===== src/rtl/spi_master_pkg.sv =====
// Shared definitions for the mode-0 SPI master: state encoding, frame width
// and clock polarity/phase constants.
package spi_master_pkg;

    typedef enum logic [2:0] {
        ST_IDLE  = 3'd0,
        ST_SETUP = 3'd1,
        ST_HIGH  = 3'd2,
        ST_LOW   = 3'd3,
        ST_HOLD  = 3'd4
    } state_e;

    localparam int FRAME_W  = 8;
    localparam int BITCNT_W = $clog2(FRAME_W + 1);

    localparam logic CPOL = 1'b0;
    localparam logic CPHA = 1'b0;

    // Phase whose last cycle captures the incoming bit (leading-edge sampling for CPHA=0).
    localparam state_e SAMPLE_ST = (CPHA == 1'b0) ? ST_HIGH : ST_LOW;

    function automatic logic sclk_level(input state_e st);
        return (st == ST_HIGH) ? ~CPOL : CPOL;
    endfunction

endpackage


===== src/rtl/spi_master_shiftreg8.sv =====
// Frame shift register: parallel load, shifts toward the MSB so the MSB is the
// outgoing bit and received bits enter at the LSB.
module spi_master_shiftreg8
    import spi_master_pkg::*;
(
    input  logic               clk_i,
    input  logic               load_i,
    input  logic [FRAME_W-1:0] data_i,
    input  logic               shift_i,
    input  logic               ser_i,
    output logic [FRAME_W-1:0] q_o
);

    logic [FRAME_W-1:0] sr_q;
    logic [FRAME_W-1:0] sr_d;

    always_comb begin
        sr_d = sr_q;
        if (load_i) begin
            sr_d = data_i;
        end else if (shift_i) begin
            sr_d = {sr_q[FRAME_W-2:0], ser_i};
        end
    end

    always_ff @(posedge clk_i) begin
        sr_q <= sr_d;
    end

    assign q_o = sr_q;

endmodule


===== src/rtl/spi_master.sv =====
// Single-byte SPI mode-0 master. Every non-idle phase lasts HALFPERIOD clocks;
// all outputs come straight from flops.
module spi_master
    import spi_master_pkg::*;
#(
    parameter int HALFPERIOD   = 4,
    parameter int COUNTERWIDTH = 3
) (
    input  logic               clk_i,
    input  logic               resetn_i,
    input  logic               start_i,
    input  logic [FRAME_W-1:0] txdata_i,
    output logic [FRAME_W-1:0] rxdata_o,
    output logic               busy_o,
    output logic               done_o,
    output logic               cs_o,
    output logic               sclk_o,
    output logic               mosi_o,
    input  logic               miso_i
);

    localparam logic [COUNTERWIDTH-1:0] PHASE_LAST = COUNTERWIDTH'(HALFPERIOD - 1);
    localparam logic [BITCNT_W-1:0]     LAST_BIT   = BITCNT_W'(FRAME_W - 1);

    state_e                  state_q, state_d;
    logic [COUNTERWIDTH-1:0] cnt_q, cnt_d;
    logic [BITCNT_W-1:0]     bit_q, bit_d;
    logic [1:0]              sync_q;

    logic                    cs_q, cs_d;
    logic                    sclk_q, sclk_d;
    logic                    mosi_q, mosi_d;
    logic                    busy_q, busy_d;
    logic                    done_q, done_d;
    logic [FRAME_W-1:0]      rx_q, rx_d;

    logic                    phase_last;
    logic                    accept;
    logic                    sample;
    logic [FRAME_W-1:0]      sr;

    assign phase_last = (cnt_q == PHASE_LAST);
    assign accept     = (state_q == ST_IDLE) && start_i;
    assign sample     = (state_q == SAMPLE_ST) && phase_last;

    spi_master_shiftreg8 u_shiftreg (
        .clk_i  (clk_i),
        .load_i (accept),
        .data_i (txdata_i),
        .shift_i(sample),
        .ser_i  (sync_q[1]),
        .q_o    (sr)
    );

    // miso is asynchronous to clk_i; only sync_q[1] is ever consumed.
    always_ff @(posedge clk_i) begin
        if (!resetn_i) begin
            sync_q <= '0;
        end else begin
            sync_q <= {sync_q[0], miso_i};
        end
    end

    always_ff @(posedge clk_i) begin
        if (!resetn_i) begin
            state_q <= ST_IDLE;
            cnt_q   <= '0;
            bit_q   <= '0;
        end else begin
            state_q <= state_d;
            cnt_q   <= cnt_d;
            bit_q   <= bit_d;
        end
    end

    always_comb begin
        state_d = state_q;
        unique case (state_q)
            ST_IDLE:  if (start_i)    state_d = ST_SETUP;
            ST_SETUP: if (phase_last) state_d = ST_HIGH;
            ST_HIGH:  if (phase_last) state_d = (bit_q == LAST_BIT) ? ST_HOLD : ST_LOW;
            ST_LOW:   if (phase_last) state_d = ST_HIGH;
            ST_HOLD:  if (phase_last) state_d = ST_IDLE;
            default:                  state_d = ST_IDLE;
        endcase
    end

    always_comb begin
        cnt_d = cnt_q + COUNTERWIDTH'(1);
        if ((state_q == ST_IDLE) || phase_last) begin
            cnt_d = '0;
        end

        bit_d = bit_q;
        if (accept) begin
            bit_d = '0;
        end else if (sample) begin
            bit_d = bit_q + BITCNT_W'(1);
        end
    end

    // Outputs are derived from the next state so the flops line up with state_q.
    always_comb begin
        cs_d   = (state_d == ST_IDLE);
        sclk_d = sclk_level(state_d);
        busy_d = (state_d != ST_IDLE);
        done_d = (state_q == ST_HOLD) && phase_last;
        rx_d   = done_d ? sr : rx_q;

        mosi_d = mosi_q;
        if (state_d == ST_IDLE) begin
            mosi_d = 1'b0;
        end else if (accept) begin
            mosi_d = txdata_i[FRAME_W-1];
        end else if (sample && (state_d == ST_LOW)) begin
            mosi_d = sr[FRAME_W-2];
        end
    end

    always_ff @(posedge clk_i) begin
        if (!resetn_i) begin
            cs_q   <= 1'b1;
            sclk_q <= CPOL;
            mosi_q <= 1'b0;
            busy_q <= 1'b0;
            done_q <= 1'b0;
            rx_q   <= '0;
        end else begin
            cs_q   <= cs_d;
            sclk_q <= sclk_d;
            mosi_q <= mosi_d;
            busy_q <= busy_d;
            done_q <= done_d;
            rx_q   <= rx_d;
        end
    end

    assign cs_o     = cs_q;
    assign sclk_o   = sclk_q;
    assign mosi_o   = mosi_q;
    assign busy_o   = busy_q;
    assign done_o   = done_q;
    assign rxdata_o = rx_q;

endmodule


===== config.mk =====
export PLATFORM = ihp-sg13g2
export DESIGN_NAME = spi_master
export DESIGN_NICKNAME = d
export VERILOG_FILES = /design/src/rtl/spi_master_pkg.sv /design/src/rtl/spi_master_shiftreg8.sv /design/src/rtl/spi_master.sv
export SDC_FILE = /design/constraint.sdc
export NUM_CORES = 1
export LEC_CHECK = 0
export CAP_MARGIN = 20
export CORE_AREA = 30 30 118 121
export DETAILED_ROUTE_END_ITERATION = 10
export DIE_AREA = 0 0 148 151
export DONT_BUFFER_PORTS = 1
export GPL_TIMING_DRIVEN = 0
export HOLD_SLACK_MARGIN = 0.05
export SYNTH_ARGS = -nofsm -noshare
export SYNTH_HDL_FRONTEND = slang
export SYNTH_HIERARCHICAL = 1
export SYNTH_SLANG_ARGS = --single-unit

===== constraint.sdc =====
create_clock -name clk_i -period 1.61 [get_ports clk_i]
set_clock_uncertainty 0.1 [all_clocks]
set_input_delay 0.0805 -clock clk_i [delete_from_list [all_inputs] [get_ports clk_i]]
set_output_delay 0.0805 -clock clk_i [all_outputs]
set_load 0.02 [all_outputs]

==> impl_metrics.toml <==
[worst_hold_path]
hp-start = "sync_q[0]"
min_to = "sync_q[1]"
hold_depth = 1
hp-class = "reg -> reg"

[sta]
setup_viol = 0
drv_slew = 0
fin_setup_tns_ps = 0
drv_fanout = 0
slew_headroom_pct = 90.00
layout_min_cycle_time_ps = 1497
hold_viol_final = 0
clock.fmax_ghz = 0.6681
tightest_slew_ps = 250.8
rsz0062_at_grt = "no"
fin_crit_sh_pct = 92.96

[yosys]
yosysTopAreaCell = "dfrbpq_1"
ys_warn_count = 4
synthCells = 138
synth_top_area_share_pct = 56.57
syn_area_sq_mm = 0.002858
ys_ff_latch = 33
synth_cell_types = 28
syn_area_per_cell_sq_um = 20.71
yosys-top-cells-area = "dfrbpq_1 57%, mux2_1 16%, and2_1 3.8%, nor2_1 2.5%, nand2_1 2.3%"
synth-seq-area-share_pct = 56.57

[run_status]
outcome = "finished, final reports clean"

[critical_path]
crit_arrival_ps = 1510
worstSetupEndpointType = "register"
worstReg2RegEnd = "rxdata_o[4]"
timing_worst_setup_path_type = "reg -> reg"
worstRegToRegCells = 7
crit_fanout = 8
regToRegSetupSlack_ps = 110
cp.required_ps = 1620
r2r-start = "cnt_q[0]"
start_kind = "register"

[grt]
globalRouteOverflowTotal = 0
grt_usage_pct = 3.087
metal3_usage_pct = 4.490
grt_busiest_layer = "Metal2"
use_metal2_pct = 8.330
grt_pass1_vias = 1097
grt_pass1_wl_um = 7243
antenna_found_initial = 0
grt_max_degree = 9
use_metal4_pct = 0

[routing]
wl_um = 4669
detail-route-antenna-nets = 0
via_per_inst = 5.074
drc = 0
post_drt_wl_per_cell_um = 23.00
drt_first_pass_iters = 4
vias = 1030
drt_iter0_markers = 42

[die]
fp.dieH_um = 151
die_area_sq_mm = 0.02235
pin_count = 25
fp.dieW_um = 148
start_util_pct = 36.06
rows = 24
core_area_sq_mm = 0.007925
nWellTaps = 0

[finish]
final_cell_mix = "33 x dfrbpq_1, 33 x tiehi, 25 x mux2_1"
fin_nets = 210
drive_gt1_share_pct = 8.867
multi_input_area_sq_mm = 0.001089
regArea_sq_mm = 0.001617
syn2layout_area_growth_pct = 22.41
utilization_pct = 44.14
antenna_cells = 0
nFillCells = 472

[pwr]
powerDensity_mw_per_mm2 = 479.6
ir_drop_mv = 4.443
total_power_mw = 1.678
p_leak_nw = 294.3

[clock_tree]
clkSinkCount = 33
cts_max_level = 3
path_clk_slew_ps = 40
cts_buffers = 9
cts_root_buf = "buf_4"
cts_tree = "built"
cts.path.max_buffers = 2
worstSkewPairLatency_ps = 220

[placed_design]
gp_congestion = 0.4898
io_buffers = 0
hpwl_um = 3439

[flow_run]
maxCapViolCount = 0
## report_power, final
part	switching, mW	internal [mW]	total, mW
clock network	0.193	0.217	0.411
registers	0.0202	1.15	1.17
logic	0.0422	0.0563	0.0985
## synthesized netlist by cell type (all sizes together)
cell type,number
a21o,2
a21oi,4
a221oi,2
and2,12
and3,1
and4,2
buf,7
dfrbpq,33
inv,8
mux2,25
nand2,9
nand2b,1
nand3,2
nand3b,2
nor2,10
nor2b,1
nor3,2
nor4,4
o21ai,3
or3,2
tiehi,2
xnor2,4
## flip-flops by register name, summed over array words and instances, names as in the netlist
name            cells
bit_q               4
cs_o                1
sync_q              2
busy_o              1
cnt_q               3
mosi_o              1
done_o              1
sclk_o              1
state_q             3
u_shiftreg/q_o      8
rxdata_o            8
## cells by family (layout without fill, tap and decap cells)
logic type	Yosys count	after routing	share of synthesized area, %
DFF	33	33	56.57
xor gates and xnor gates	4	4	2.032
and+or+nand+nor	48	48	15.81
other	2	33	0.5079
buffers and inverters	15	49	5.079
muxes	25	25	15.87
AOI/OAI and AO/OA	11	11	4.127
## how the worst max path moves through the flow
stage | from | end | slack (ps) | cells past startpoint
3_5_place_dp | cnt_q[0] | u_shiftreg/q_o[1] | 30 | 7
5_1_grt | cnt_q[0] | rxdata_o[1] | 1 | 7
6_report | cnt_q[0] | rxdata_o[4] | 110 | 7
3_3_place_gp | cnt_q[0] | u_shiftreg/q_o[0] | 150 | 6
2_1_floorplan | cnt_q[0] | u_shiftreg/q_o[7] | 270 | 6
4_1_cts | cnt_q[0] | rxdata_o[2] | 80 | 7
## critical path, stage by stage, from the launching register on
cell and delay [ps]:
dfrbpq_1 210, nand3b_1 100, buf_4 90, buf_1 140, nor4_2 180, buf_1 270
mux2_1 220, and2_1 80
## per-stage QoR
| stage | setup slack (ps) | hold slack [ps] | cells | area (sq um) |
|---|---|---|---|---|
| after floorplan | 265.1 | 71.78 | 169 | 3083 |
| after global placement | 154.8 | 73.28 | 169 | 3083 |
| after detailed placement | 34.23 | 76.61 | 175 | 3126 |
| after CTS | 78.18 | 172.3 | 203 | 3498 |
| after global routing | 1.431 | 175.3 | 203 | 3498 |
| final | 113.3 | 168.9 | 203 | 3498 |
## layout make-up
cell class                      count  share of cell area, %
Tie cell                           33                  6.846
Timing Repair Buffer               18                  6.846
Clock inverter                      7                  1.089
Clock buffer                        9                  3.734
Multi-Input combinational cell     88                  31.12
Buffer                              7                  2.905
Inverter                            8                  1.245
Sequential cell                    33                  46.21
## layer usage
layer | wire length (um) | part of all wire, %
Metal5 | 0 | 0
Metal4 | 76 | 1.6
Metal3 | 1852 | 40
Metal2 | 2739 | 59
## repair_timing
| action | CTS | global route |
|---|---|---|
| endpoints found under the setup margin | 1 | 0 |
| hold buffers | 12 | 0 |
| setup buffers | 0 | 0 |
| resized for setup | 1 | 0 |
| hold endpoints to repair | 11 | 0 |
No activity file was read; power rests on OpenSTA's default activity.
